==> src/rtl/serial_adder.sv <==
// -----------------------------------------------------------------------------
// serial_adder -- bit-serial WIDTH-bit adder, LSB first.
//
// A full adder made of two half-adder cells (ha) plus an OR gate handles one
// operand bit pair per clock. The carry is kept in a register between bits.
// Operands are captured on an accepted start. WIDTH shift cycles follow, and
// then one DONE cycle in which the registered sum/co are presented.
//
// Ports:
//   clk    in   1      rising-edge clock
//   rst    in   1      synchronous, active-high reset (priority over start)
//   start  in   1      load request, sampled only in IDLE
//   a, b   in   WIDTH  operands, captured on the accepted start edge
//   busy   out  1      high in SHIFT and DONE (state decoded)
//   done   out  1      one-cycle strobe; sum/co valid from this cycle
//   sum    out  WIDTH  (a+b) mod 2^WIDTH, registered
//   co     out  1      carry out of bit WIDTH-1, registered
// -----------------------------------------------------------------------------

// Half-adder cell: sum and carry of two bits.
module ha (
    input  logic x,
    input  logic y,
    output logic s,
    output logic c
);
    assign s = x ^ y;
    assign c = x & y;
endmodule

module serial_adder #(
    parameter int WIDTH = 8
) (
    input  logic             clk,
    input  logic             rst,
    input  logic             start,
    input  logic [WIDTH-1:0] a,
    input  logic [WIDTH-1:0] b,
    output logic             busy,
    output logic             done,
    output logic [WIDTH-1:0] sum,
    output logic             co
);
    localparam int CW = (WIDTH > 1) ? $clog2(WIDTH) : 1;
    localparam logic [CW-1:0] CNT_LAST = CW'(WIDTH - 1);
    localparam logic [CW-1:0] CNT_ONE  = CW'(1);

    localparam logic [1:0] IDLE  = 2'd0;
    localparam logic [1:0] SHIFT = 2'd1;
    localparam logic [1:0] DONE  = 2'd2;

    logic [WIDTH-1:0] a_sr_r;
    logic [WIDTH-1:0] b_sr_r;
    logic [WIDTH-1:0] s_sr_r;
    logic             cy_r;
    logic [CW-1:0]    cnt_r;
    logic [1:0]       state_r;

    logic p_s;
    logic g0_s;
    logic s_s;
    logic g1_s;
    logic cout_s;

    // Full adder on the current LSB pair and the stored carry.
    ha u_ha0 (.x(a_sr_r[0]), .y(b_sr_r[0]), .s(p_s), .c(g0_s));
    ha u_ha1 (.x(p_s),       .y(cy_r),      .s(s_s), .c(g1_s));
    assign cout_s = g0_s | g1_s;

    // Moore outputs decoded from the state register only.
    assign busy = (state_r == SHIFT) || (state_r == DONE);
    assign done = (state_r == DONE);

    // Control FSM, shift datapath and result registers.
    always_ff @(posedge clk) begin
        if (rst) begin
            state_r <= IDLE;
            a_sr_r  <= {WIDTH{1'b0}};
            b_sr_r  <= {WIDTH{1'b0}};
            s_sr_r  <= {WIDTH{1'b0}};
            cy_r    <= 1'b0;
            cnt_r   <= {CW{1'b0}};
            sum     <= {WIDTH{1'b0}};
            co      <= 1'b0;
        end else begin
            case (state_r)
                IDLE: begin
                    if (start) begin
                        a_sr_r  <= a;
                        b_sr_r  <= b;
                        s_sr_r  <= {WIDTH{1'b0}};
                        cy_r    <= 1'b0;
                        cnt_r   <= {CW{1'b0}};
                        state_r <= SHIFT;
                    end else begin
                        state_r <= IDLE;
                    end
                end
                SHIFT: begin
                    a_sr_r <= {1'b0, a_sr_r[WIDTH-1:1]};
                    b_sr_r <= {1'b0, b_sr_r[WIDTH-1:1]};
                    s_sr_r <= {s_s, s_sr_r[WIDTH-1:1]};
                    cy_r   <= cout_s;
                    cnt_r  <= cnt_r + CNT_ONE;
                    // Last bit: publish the completed word directly, since
                    // s_sr_r itself only catches up one edge later.
                    if (cnt_r == CNT_LAST) begin
                        sum     <= {s_s, s_sr_r[WIDTH-1:1]};
                        co      <= cout_s;
                        state_r <= DONE;
                    end else begin
                        state_r <= SHIFT;
                    end
                end
                DONE: begin
                    state_r <= IDLE;
                end
                default: begin
                    state_r <= IDLE;
                end
            endcase
        end
    end
endmodule

==> config.mk <==
export PLATFORM = ihp-sg13g2
export DESIGN_NAME = serial_adder
export DESIGN_NICKNAME = d
export VERILOG_FILES = /design/src/rtl/serial_adder.sv
export SDC_FILE = /design/constraint.sdc
export NUM_CORES = 1
export LEC_CHECK = 0
export BUFFER_PORTS_ARGS = -buffer_cell sg13g2_buf_2
export CORE_MARGIN = 20
export CORE_UTILIZATION = 50
export CTS_CLUSTER_DIAMETER = 60
export DETAILED_ROUTE_END_ITERATION = 8
export PLACE_DENSITY_LB_ADDON = 0.2
export SLEW_MARGIN = 30
export SYNTH_ARGS = -nofsm -noshare
export SYNTH_HDL_FRONTEND = slang
export SYNTH_SLANG_ARGS = --single-unit
==> constraint.sdc <==
create_clock -name clk -period 0.8 [get_ports clk]
set_input_delay 0.24 -clock clk [delete_from_list [all_inputs] [get_ports clk]]
set_output_delay 0.24 -clock clk [all_outputs]
set_load 0.005 [all_outputs]
# Word level (Yosys, flattened, before mapping)
# Cells that the tools add are included.
# totals
register_bits	39
word_cells	36
output_inout_bits	11
# op_classes
mux	13
n_reduce_logical	5
n_bitwise	5
n_addsub	1
eq_ne	4
# ops
op	n
$pmux W8 S2	3
$mux W8	3
$pmux W3 S2	1
$pmux W2 S2	1
$reduce_and A2 Y1	2
$add A3 B1 Y3 const B	1
$eq A3 B3 Y1 const B	1
$mux W3	1
$and A1 B1 Y1	2
$eq A2 B1 Y1 const B	1
$eq A2 B2 Y1 const B	1
$logic_not A2 Y1	1
$mux W1	2
$mux W2	1
$ne A2 B2 Y1 const B	1
$pmux W1 S2	1
$reduce_bool A2 Y1	1
$xor A1 B1 Y1	2
$logic_or A1 B1 Y1	1
$or A1 B1 Y1	1

# Depth between registers and ports, before layout
# Gate-level depths: netlist of the first run.
# depth
depth_word	4
depth_mapped	6
depth_no_buf	4

# Cells and area by module
# Synthesis of the first run repeated with hierarchy kept, for this count alone.
# unflattened
cells_unflattened	202
hier_area_um2	3431.0
# modules_own_cells
module	area_each_um2	n_inst	cells_per_inst
serial_adder	3383.8	1	198
ha	23.6	2	2

# Worst setup path before layout of the first run
# OpenSTA, ideal clock, no wires.
# synth_timing
path_kind	register -> register
start	register state_r[0]
end	register sum[6]
setup_ns	0.127
path_stages_with_launch	6
synth_period_minus_slack_ns	0.816
setup_slack_ns	-0.016
path_buffers	1
arrival_time_ns	0.689
cell_sequence	dfrbpq_1 nor2b_2 and4_1 buf_8 nand2_2 a21oi_2
# synth_between
elab_chain_cells	2
# synth_lines
element	line	rtl
start, declared	57	logic [1:0] state_r;
start signal, assigned	77	state_r <= IDLE;
start signal, assigned	94	state_r <= SHIFT;
start signal, assigned	96	state_r <= IDLE;
$eq A2 B1 Y1	86	case (state_r)
$reduce_and A2 Y1 (no source line)	--	
end signal, assigned	83	sum <= {WIDTH{1'b0}};
end signal, assigned	108	sum <= {s_s, s_sr_r[WIDTH-1:1]};
end, declared	41	output logic [WIDTH-1:0] sum,
# Every way passes these cells.
# A chain may end at the register's enable or synchronous reset.

# Worst setup path in the final report of the first run
# layout_timing
start	register state_r[0]
end	output busy
# layout_between
elab_chain_cells	2
# layout_lines
element	line	rtl
$eq A2 B1 Y1 / $eq A2 B2 Y1 (equally long branches)	71	assign busy = (state_r == SHIFT) || (state_r == DONE);
$logic_or A1 B1 Y1 (*)	71	
end, declared	39	output logic busy,
# Mark *: on every way between the ends. The rest lies on a longest branch, timed or not.

==> metrics.txt, run 1 <==
number of antenna violations at the first check in global routing 0; number of buffer and inverter stages on the critical path 2; Top Ports 30; power density over cell area 862 nW/um^2; commonest cells after routing, fill and taps aside 38 x sg13g2_tiehi, 36 x sg13g2_dfrbpq_1, 36 x sg13g2_buf_2; unrepaired setup endpoints after global routing yes; CP dominant cell by count sg13g2_buf_2; horizontal extent of the die 121 microns; Setup crit end kind output port; TritonCTS clock tree done; Worst Path Max Fanout 3; fraction of final layout cells sized beyond drive strength 1 0.350; number of distinct library cell variants in the gate-level netlist after synthesis 27; effective utilization at floorplan 0.541; count of antenna diodes in the layout 0; Worst Slack Setup Final -0.221 ns; overall routed net length 5800 microns; pins over their fanout limit 0; number of fillers in the final layout 280; number of clock sinks 38; cells along the critical path nor2b_2 > buf_2 > or2_1 > buf_2; drt wl/cell 19.7 microns; most instantiated flip-flop cell in the synthesis netlist sg13g2_dfrbpq_1; most common cell after layout, fill and taps aside sg13g2_tiehi; via density per instance 5.11; global-route wire length before repair 9330 microns; vias in the first global route 1620; port buffer count 29; # hold bufs at CTS 0; Setup crit start kind flip-flop; part of the cycle the worst path needs 1.28; area enclosed by the die boundary 14800 sq um; slew at the pin closest to its max-slew limit 0.175 ns; clock root buffer sg13g2_buf_4; maximum count of clock buffers along a single path 2; achievable clock frequency 979 MHz; number of placed cells counting well taps 276; Synth Instances 188; family with the most delay on the worst path flip-flops; overall overflow remaining after global route 0; maximum level of the CTS H-tree 3; area of the core 6130 sq um; remaining design rule violation count 0; die span in y 121 microns; Site Rows 20; failing checks setup timing; outcome complete, but fails checks; Worst Hold Class input port to flip-flop; clock insertion delay at the later pin of the skew report 0.22 ns; non-filler instance count after layout 294; critical setup path kind flip-flop to output port; maximum number of pins on one net before global-route repair 9; Routed Metal2 length 3230 microns; Clock Skews 0.00444 ns; initial detailed-routing violation count 93; CTS clock-pin slew for the worst setup and hold paths 0.04 ns; post-synthesis area per instance 17.7 sq um; growth of design area from synthesis to finish 35.9%; flip-flop and latch count after synthesis 38; slowest cell delay on critical path 0.21 ns; via total after detailed routing 1503; Slowest cell on crit path sg13g2_dfrbpq_2; DR WL Metal4 192 microns; hpwl dp 4350 microns; Post-Synthesis Cell Area 3320 sq um; final worst path period need 1.02 ns; final-report hold violation count 0; wire length on Metal3 2370 microns; tapcells inserted 0; antenna viol nets, final 0; final count of pins violating max slew 0; post-synthesis sequential area ratio 0.561; 1st-pass router iterations 4; worst supply voltage drop on vdd 6.04 mV; Crit path required time 0.56 ns; Leak 132 nW; Worst slew margin 0.930; Synth Warn # 1; placer's final routability congestion estimate 0.483; total number of nets in the final design 313; number of max-cap violations 0; Fin Hold WS 0.210 ns; number of buffers inserted during clock tree synthesis 9; data arrival time at the worst-slack endpoint 0.78 ns; Final setup viols 37; GRT Resource Usage Total 0.0586
Yosys cell counts (5+ instances only):
master | count | area share
sg13g2_a221oi_1 | 12 | 0.052
sg13g2_a21oi_2 | 7 | 0.031
sg13g2_a22oi_1 | 14 | 0.046
sg13g2_nand2b_1 | 6 | 0.016
sg13g2_buf_1 | 5 | 0.011
sg13g2_nand2_1 | 18 | 0.039
sg13g2_o21ai_1 | 16 | 0.044
sg13g2_nand2_2 | 8 | 0.026
sg13g2_inv_1 | 13 | 0.021
sg13g2_buf_2 | 5 | 0.014
sg13g2_dfrbpq_1 | 38 | 0.56
sg13g2_nor2_1 | 22 | 0.048
timing repair:
item	in CTS	in global routing
setup buffers	4	3
gates resized for setup	18	24
setup endpoints to repair	39	39
pin swaps	9	18
path summary, 6_finish.rpt:
check / startpoint / end / slack, ns / depth (start not counted)
hold reg to reg: s_sr_r[1]$_SDFFE_PP0P_ / sum[0]$_SDFFE_PP0P_ / 0.30 / 2
hold / removal: b[7] / b_sr_r[7]$_SDFFE_PP0P_ / 0.21 / 3
setup / recovery: state_r[0]$_SDFF_PP0_ / busy / -0.22 / 4
setup reg to reg: state_r[0]$_SDFF_PP0_ / sum[6]$_SDFFE_PP0P_ / -0.12 / 6
tightest hold or removal path, cell delays in order:
cell and delay, ns:
sg13g2_buf_2 0.06, sg13g2_a22oi_1 0.07, sg13g2_nor2_1 0.04
report_power, final:
part / switching [mW] / total, mW / internal, mW
clock network: 0.411 / 0.831 / 0.419
registers: 0.0217 / 2.68 / 2.66
logic: 0.185 / 0.376 / 0.191
per-layer routing:
metal / part of all wire / vias up / track usage
Metal3: 0.41 / 23 / 0.0877
Metal2: 0.56 / 627 / 0.155
Metal1: - / 853 / -
Metal4: 0.033 / 0 / 0
Metal5: 0 / - / 0
metrics by stage:
stage | area (sq um) | total power, mW | worst slack (ns) | utilization | setup TNS, ns
6_report | 4510 | 3.89 | -0.221 | 0.735 | -2.65
2_1_floorplan | 3590 | 2.89 | 0.00991 | - | 0
3_5_place_dp | 4120 | 3.02 | -0.119 | 0.672 | -2.76
5_1_grt | 4510 | 4.02 | -0.269 | 0.735 | -4.80
4_1_cts | 4360 | 3.87 | -0.214 | 0.711 | -2.21
3_3_place_gp | 4120 | 3.01 | -0.101 | 0.672 | -2.52
kinds of logic (layout without fill, tap and decap cells):
family | Yosys count | in the layout | synth area share
muxes | 1 | 1 | 0.00547
buffers and inverters | 28 | 97 | 0.0711
and+or+nand+nor | 67 | 67 | 0.173
other | 1 | 38 | 0.00219
AOI/OAI and AO/OA | 51 | 51 | 0.178
DFF | 38 | 38 | 0.561
xor gates and xnor gates | 2 | 2 | 0.00875
final cells by class:
type                    instances  area, sq um  area share
inverters                      14         81.6      0.0181
flip-flops and latches         38         1870       0.414
multi-input cells             121         1290       0.287
tie cells                      38          276      0.0612
clock buffers                   9          131      0.0290
clock inverters                 2         10.9     0.00241
repair buffers                 72          851       0.189
flip-flops by register name, summed over array words and instances, names as in the netlist:
register	flops
a_sr_r	8
state_r	2
sum	8
co	1
s_sr_r	7
b_sr_r	8
cy_r	1
cnt_r	3
Power figures use the tool's default switching activity.
==> run 2, diff against run 1 <==
==> constraint.sdc (replaced) <==
create_clock -name clk -period 0.8 [get_ports clk]
set_input_delay 0.04 -clock clk [delete_from_list [all_inputs] [get_ports clk]]
set_output_delay 0.04 -clock clk [all_outputs]
set_load 0.005 [all_outputs]
==> metrics.txt, run 2 (synthesized netlist as in run 1, its figures left out) <==
area of the core 6130 sq um (unchanged); length in cells of the worst reg-to-reg path 6 (unchanged); switching component of the power 618 uW (about the same); final-report hold violation count 0 (unchanged); Setup crit end kind flip-flop (was output port); Leak 134 nW (was 132 nW); cell count of the worst hold path 3 (unchanged); antenna viol nets, final 0 (unchanged); sequential share of power 0.695 (was 0.689); clock root buffer sg13g2_buf_4 (unchanged); design internal power 3.24 mW (was 3.27 mW); maximum number of pins on one net before global-route repair 9 (unchanged); via density per instance 5.35 (was 5.11); registers with the most flip-flops a_sr_r x8, b_sr_r x8, sum x8 (unchanged); Final setup viols 25 (was 37); Routed Metal2 length 3510 microns (was 3230 microns); worst supply voltage drop on vdd 7.58 mV (was 6.04 mV); part of the cycle the worst path needs 1.11 (was 1.28); TritonCTS clock tree done (unchanged); outcome complete, but fails checks (unchanged); drt wl/cell 20.7 microns (was 19.7 microns); fraction of final layout cells sized beyond drive strength 1 0.331 (was 0.350); Crit path required time 0.88 ns (was 0.56 ns); port buffer count 29 (unchanged); overall routed net length 6110 microns (was 5800 microns); area enclosed by the die boundary 14800 sq um (unchanged); most common cell after layout, fill and taps aside sg13g2_buf_2 (was sg13g2_tiehi); total power 3.86 mW (was 3.89 mW); remaining design rule violation count 0 (unchanged); maximum count of clock buffers along a single path 2 (unchanged); finished layout cell area 4450 sq um (was 4510 sq um); commonest cells after routing, fill and taps aside 40 x sg13g2_buf_2, 38 x sg13g2_tiehi, 36 x sg13g2_dfrbpq_1 (was 38 x sg13g2_tiehi, 36 x sg13g2_dfrbpq_1, 36 x sg13g2_buf_2); final count of pins violating max slew 0 (unchanged); net switching share of the total power 0.160 (was 0.159); vias in the first global route 1580 (was 1620); CTS clock-pin slew for the worst setup and hold paths 0.04 ns (about the same); total cell area at the placement stage 3960 sq um (was 4120 sq um); clock insertion delay at the later pin of the skew report 0.23 ns (was 0.22 ns); slew at the pin closest to its max-slew limit 0.179 ns (was 0.175 ns); final worst path period need 0.890 ns (was 1.02 ns); slowest cell delay on critical path 0.20 ns (was 0.21 ns); initial detailed-routing violation count 79 (was 93); horizontal extent of the die 121 microns (unchanged); fin util 0.725 (was 0.735); tapcells inserted 0 (unchanged); 1st-pass router iterations 4 (unchanged); GRT Resource Usage Total 0.0593 (was 0.0586); Worst Path Max Fanout 4 (was 3); Worst slew margin 0.929 (was 0.930); die span in y 121 microns (unchanged); placer's final routability congestion estimate 0.489 (was 0.483); number of buffers inserted during clock tree synthesis 9 (unchanged); Clock Skews 0.00477 ns (was 0.00444 ns); effective utilization at floorplan 0.541 (unchanged); Worst Slack Setup Final -0.0897 ns (was -0.221 ns); power density over cell area 867 nW/um^2 (was 862 nW/um^2); number of antenna violations at the first check in global routing 0 (unchanged); failing checks setup timing (unchanged); global-route wire length before repair 9470 microns (was 9330 microns); critical setup path kind flip-flop to flip-flop (was flip-flop to output port); DR WL Metal4 148 microns (was 192 microns); count of antenna diodes in the layout 0 (unchanged); Slowest cell on crit path sg13g2_dfrbpq_2 (unchanged); growth of design area from synthesis to finish 34.0% (was 35.9%); pins over their fanout limit 0 (unchanged); Logic pwr share 0.088 (was 0.097); number of max-cap violations 0 (unchanged); via total after detailed routing 1585 (was 1503); Worst Hold Class input port to flip-flop (unchanged); clock network power share 0.217 (was 0.214); Top Ports 30 (unchanged); cells along the critical path buf_2 > nand2b_2 > buf_1 > buf_8 > o21ai_1 > a221oi_1 (was nor2b_2 > buf_2 > or2_1 > buf_2); achievable clock frequency 1120 MHz (was 979 MHz); total number of nets in the final design 315 (was 313); hpwl dp 4390 microns (was 4350 microns); number of clock sinks 38 (unchanged); Site Rows 20 (unchanged); Setup crit start kind flip-flop (unchanged); data arrival time at the worst-slack endpoint 0.97 ns (was 0.78 ns); maximum level of the CTS H-tree 3 (unchanged); overall overflow remaining after global route 0 (unchanged); wire length on Metal3 2450 microns (was 2370 microns); unrepaired setup endpoints after global routing yes (unchanged)
[run 2: worst paths after layout]
path,end,slack [ns],start
worst max-delay path,b_sr_r[2]$_SDFFE_PP0P_,-0.09,state_r[0]$_SDFF_PP0_
worst max register to register,b_sr_r[2]$_SDFFE_PP0P_,-0.09,state_r[0]$_SDFF_PP0_
worst min-delay path,a_sr_r[1]$_SDFFE_PP0P_,0.05,a[1]
worst min register to register,sum[7]$_SDFFE_PP0P_,0.30,sum[7]$_SDFFE_PP0P_
[run 2: layout make-up]
cell class	instances	area (sq um)
Sequential cell	38	1870
Timing Repair Buffer	74	806
Clock inverter	2	10.9
Clock buffer	9	131
Tie cell	38	276
Inverter	14	81.6
Multi-Input combinational cell	121	1280
Fill cell	279	1690
[run 2: what timing repair did]
item                                    4_1_cts  5_1_grt
endpoints found under the setup margin       39       40
gates resized for setup                      15       28
hold buffers                                  3        0
pin swaps                                    10       34
setup buffers                                 8        7
hold endpoints to repair                      4        0
[run 2: critical path, delay by kind of cell (launching register included)]
kind / cells / cell delay, ns
compound gates: 2 / 0.19
buf+inv: 3 / 0.26
flops: 1 / 0.20
simple gates: 1 / 0.10
[run 2: metal layers]
metal	share of wire	track usage	vias up
Metal1	-	-	857
Metal2	0.57	0.160	697
Metal3	0.40	0.0862	31
Metal4	0.024	0	0
Metal5	0	0	-
[run 2: power by group through the flow]
stage / clock (mW) / sequential, mW / combinational, mW
after floorplan: 0 / 2.70 / 0.184
after global placement: 0 / 2.70 / 0.263
after detailed placement: 0 / 2.71 / 0.267
after CTS: 0.867 / 2.68 / 0.296
after global routing: 0.960 / 2.68 / 0.376
final: 0.837 / 2.68 / 0.339
[run 2: metrics by stage]
stage          worst slack (ns)  hold WS [ns]  instances  TNS [ns]
2_1_floorplan           0.00991         0.154        225         0
3_3_place_gp            -0.0606         0.231        270     -1.09
3_5_place_dp             -0.147         0.231        270     -2.44
4_1_cts                 -0.0963        0.0367        291     -1.24
5_1_grt                  -0.156        0.0347        296     -3.41
6_report                -0.0897        0.0486        296     -1.28
==> run 3, diff against run 2 <==
--- a/config.mk
+++ b/config.mk
@@ -6,6 +6,7 @@
 export NUM_CORES = 1
 export LEC_CHECK = 0
 export BUFFER_PORTS_ARGS = -buffer_cell sg13g2_buf_2
+export CORE_ASPECT_RATIO = 0.75
 export CORE_MARGIN = 20
 export CORE_UTILIZATION = 50
 export CTS_CLUSTER_DIAMETER = 60
==> metrics.txt, run 3 (synthesized netlist as in run 1, its figures left out) <==
outcome complete, but fails checks (unchanged); failing checks setup timing (unchanged); Setup TNS -2.01 ns (was -1.28 ns); hpwl dp 4370 microns (was 4390 microns); remaining design rule violation count 0 (unchanged); unrepaired setup endpoints after global routing yes (unchanged); CTS clock-pin slew for the worst setup and hold paths 0.04 ns (about the same); non-filler instance count after layout 294 (was 296); drt wl/cell 20.0 microns (was 20.7 microns); Final setup viols 38 (was 25); total number of nets in the final design 313 (was 315); final count of pins violating max slew 0 (unchanged); commonest cells after routing, fill and taps aside 40 x sg13g2_buf_2, 38 x sg13g2_tiehi, 37 x sg13g2_dfrbpq_1 (was 40 x sg13g2_buf_2, 38 x sg13g2_tiehi, 36 x sg13g2_dfrbpq_1); hold wc startpoint b[4] (was a[1]); Top Ports 30 (unchanged); number of fillers in the final layout 281 (was 279); 1st-pass router iterations 4 (unchanged); data arrival time at the worst-slack endpoint 1.02 ns (was 0.97 ns); final-report hold violation count 0 (unchanged); Worst Slack Setup Final -0.112 ns (was -0.0897 ns); DP Worst Slack -0.0841 ns (was -0.147 ns); setup slack of the worst register-to-register path -0.11 ns (was -0.09 ns); worst supply voltage drop on vdd 16.2 mV (was 7.58 mV); die span in y 111 microns (was 121 microns); clock insertion delay at the later pin of the skew report 0.23 ns (about the same); via total after detailed routing 1479 (was 1585); port buffer count 29 (unchanged); terminating pin of the worst hold path b_sr_r[4]$_SDFFE_PP0P_ (was a_sr_r[1]$_SDFFE_PP0P_); fraction of final layout cells sized beyond drive strength 1 0.327 (was 0.331); Setup crit end kind flip-flop (unchanged); Leak 126 nW (was 134 nW); TritonCTS clock tree done (unchanged); fin util 0.733 (was 0.725); slew at the pin closest to its max-slew limit 0.187 ns (was 0.179 ns); global-route wire length before repair 9430 microns (was 9470 microns); final worst path period need 0.912 ns (was 0.890 ns); via density per instance 5.03 (was 5.35); Worst Hold Class input port to flip-flop (unchanged); length in cells of the worst reg-to-reg path 6 (unchanged); effective utilization at floorplan 0.552 (was 0.541); maximum number of pins on one net before global-route repair 9 (unchanged); Routed Metal2 length 3270 microns (was 3510 microns); Setup crit start kind flip-flop (unchanged); DR WL Metal4 55 microns (was 148 microns); Crit path required time 0.91 ns (was 0.88 ns); power density over cell area 875 nW/um^2 (was 867 nW/um^2); wire length on Metal3 2540 microns (was 2450 microns); Worst slew margin 0.926 (was 0.929); pins over their fanout limit 0 (unchanged); number of buffers inserted during clock tree synthesis 9 (unchanged); registers with the most flip-flops a_sr_r x8, b_sr_r x8, sum x8 (unchanged); cell count of the worst hold path 3 (unchanged); initial detailed-routing violation count 46 (was 79); overall overflow remaining after global route 0 (unchanged); count of antenna diodes in the layout 0 (unchanged); most common cell after layout, fill and taps aside sg13g2_buf_2 (unchanged); highest layer used for signal routing Metal4 (unchanged); maximum count of clock buffers along a single path 2 (unchanged); antenna viol nets, final 0 (unchanged); growth of design area from synthesis to finish 32.8% (was 34.0%); Worst Path Max Fanout 8 (was 4); maximum level of the CTS H-tree 3 (unchanged); Clock Skews 0.00399 ns (was 0.00477 ns); number of antenna violations at the first check in global routing 0 (unchanged); number of placed cells counting well taps 273 (was 270); area of the core 6010 sq um (was 6130 sq um); GRT Resource Usage Total 0.0587 (was 0.0593); horizontal extent of the die 134 microns (was 121 microns); placer's final routability congestion estimate 0.482 (was 0.489); critical setup path kind flip-flop to flip-flop (unchanged); destination of the worst register-to-register timing path s_sr_r[7]$_SDFFE_PP0P_ (was b_sr_r[2]$_SDFFE_PP0P_); clock root buffer sg13g2_buf_4 (unchanged); R2R Path Start state_r[0]$_SDFF_PP0_ (unchanged); achievable clock frequency 1100 MHz (was 1120 MHz); tapcells inserted 0 (unchanged); Site Rows 17 (was 20); part of the cycle the worst path needs 1.14 (was 1.11); number of clock sinks 38 (unchanged); number of max-cap violations 0 (unchanged); overall routed net length 5870 microns (was 6110 microns); vias in the first global route 1650 (was 1580); area enclosed by the die boundary 14800 sq um (about the same)
## run 3: cell types whose count changed in the layout (fill, tap and decap cells not counted), sizes merged
cell / delta
buf: -2
## run 3: critical path: stages (launching register included)
cell and delay (ns):
sg13g2_dfrbpq_1 0.19, sg13g2_buf_2 0.08, sg13g2_o21ai_1 0.14, sg13g2_buf_2 0.16, sg13g2_buf_8 0.10, sg13g2_a22oi_1 0.07, sg13g2_nor2_1 0.06
## run 3: area by class of cell
| type | instances | area (sq um) | share of cell area |
|---|---|---|---|
| Clock inverter | 2 | 10.9 | 0.00247 |
| Timing Repair Buffer | 72 | 760 | 0.172 |
| Tie cell | 38 | 276 | 0.0626 |
| Clock buffer | 9 | 131 | 0.0296 |
| Multi-Input combinational cell | 121 | 1290 | 0.292 |
| Sequential cell | 38 | 1860 | 0.423 |
| Inverter | 14 | 78.0 | 0.0177 |
## run 3: report_power, final
group | total (mW) | internal [mW] | switching (mW)
combinational | 0.340 | 0.165 | 0.175
clock | 0.838 | 0.419 | 0.419
sequential | 2.68 | 2.66 | 0.0229
total | 3.86 | 3.24 | 0.617
## run 3: worst max path at each step
| stage | depth (start not counted) | startpoint | to | slack [ns] |
|---|---|---|---|---|
| 2_1_floorplan | 5 | state_r[0]$_SDFF_PP0_ | sum[6]$_SDFFE_PP0P_ | 0.01 |
| 3_3_place_gp | 6 | state_r[0]$_SDFF_PP0_ | cy_r$_SDFFE_PP0P_ | -0.05 |
| 3_5_place_dp | 6 | state_r[0]$_SDFF_PP0_ | s_sr_r[2]$_SDFFE_PP0P_ | -0.08 |
| 4_1_cts | 6 | state_r[0]$_SDFF_PP0_ | s_sr_r[7]$_SDFFE_PP0P_ | -0.09 |
| 5_1_grt | 6 | state_r[0]$_SDFF_PP0_ | s_sr_r[2]$_SDFFE_PP0P_ | -0.17 |
| 6_report | 6 | state_r[0]$_SDFF_PP0_ | s_sr_r[7]$_SDFFE_PP0P_ | -0.11 |
## run 3: layer usage
| metal | vias to the layer above | global-route usage |
|---|---|---|
| Metal1 | 855 | - |
| Metal2 | 610 | 0.146 |
| Metal3 | 14 | 0.0947 |
| Metal4 | 0 | 0 |
| Metal5 | - | 0 |
## run 3: stage by stage
stage | hold slack [ns] | total power, mW | cell area (sq um)
2_1_floorplan | 0.154 | 2.89 | 3590
3_3_place_gp | 0.222 | 2.99 | 4020
3_5_place_dp | 0.230 | 2.99 | 4020
4_1_cts | 0.0324 | 3.85 | 4310
5_1_grt | 0.0332 | 4.01 | 4410
6_report | 0.0444 | 3.86 | 4410
## run 3: repair_timing
item	CTS	global route
hold buffers	3	0
resized for setup	18	14
gates cloned	0	0
setup buffers	4	3
endpoints found under the hold margin	6	0
endpoints found under the setup margin	39	40
pin swaps	21	22
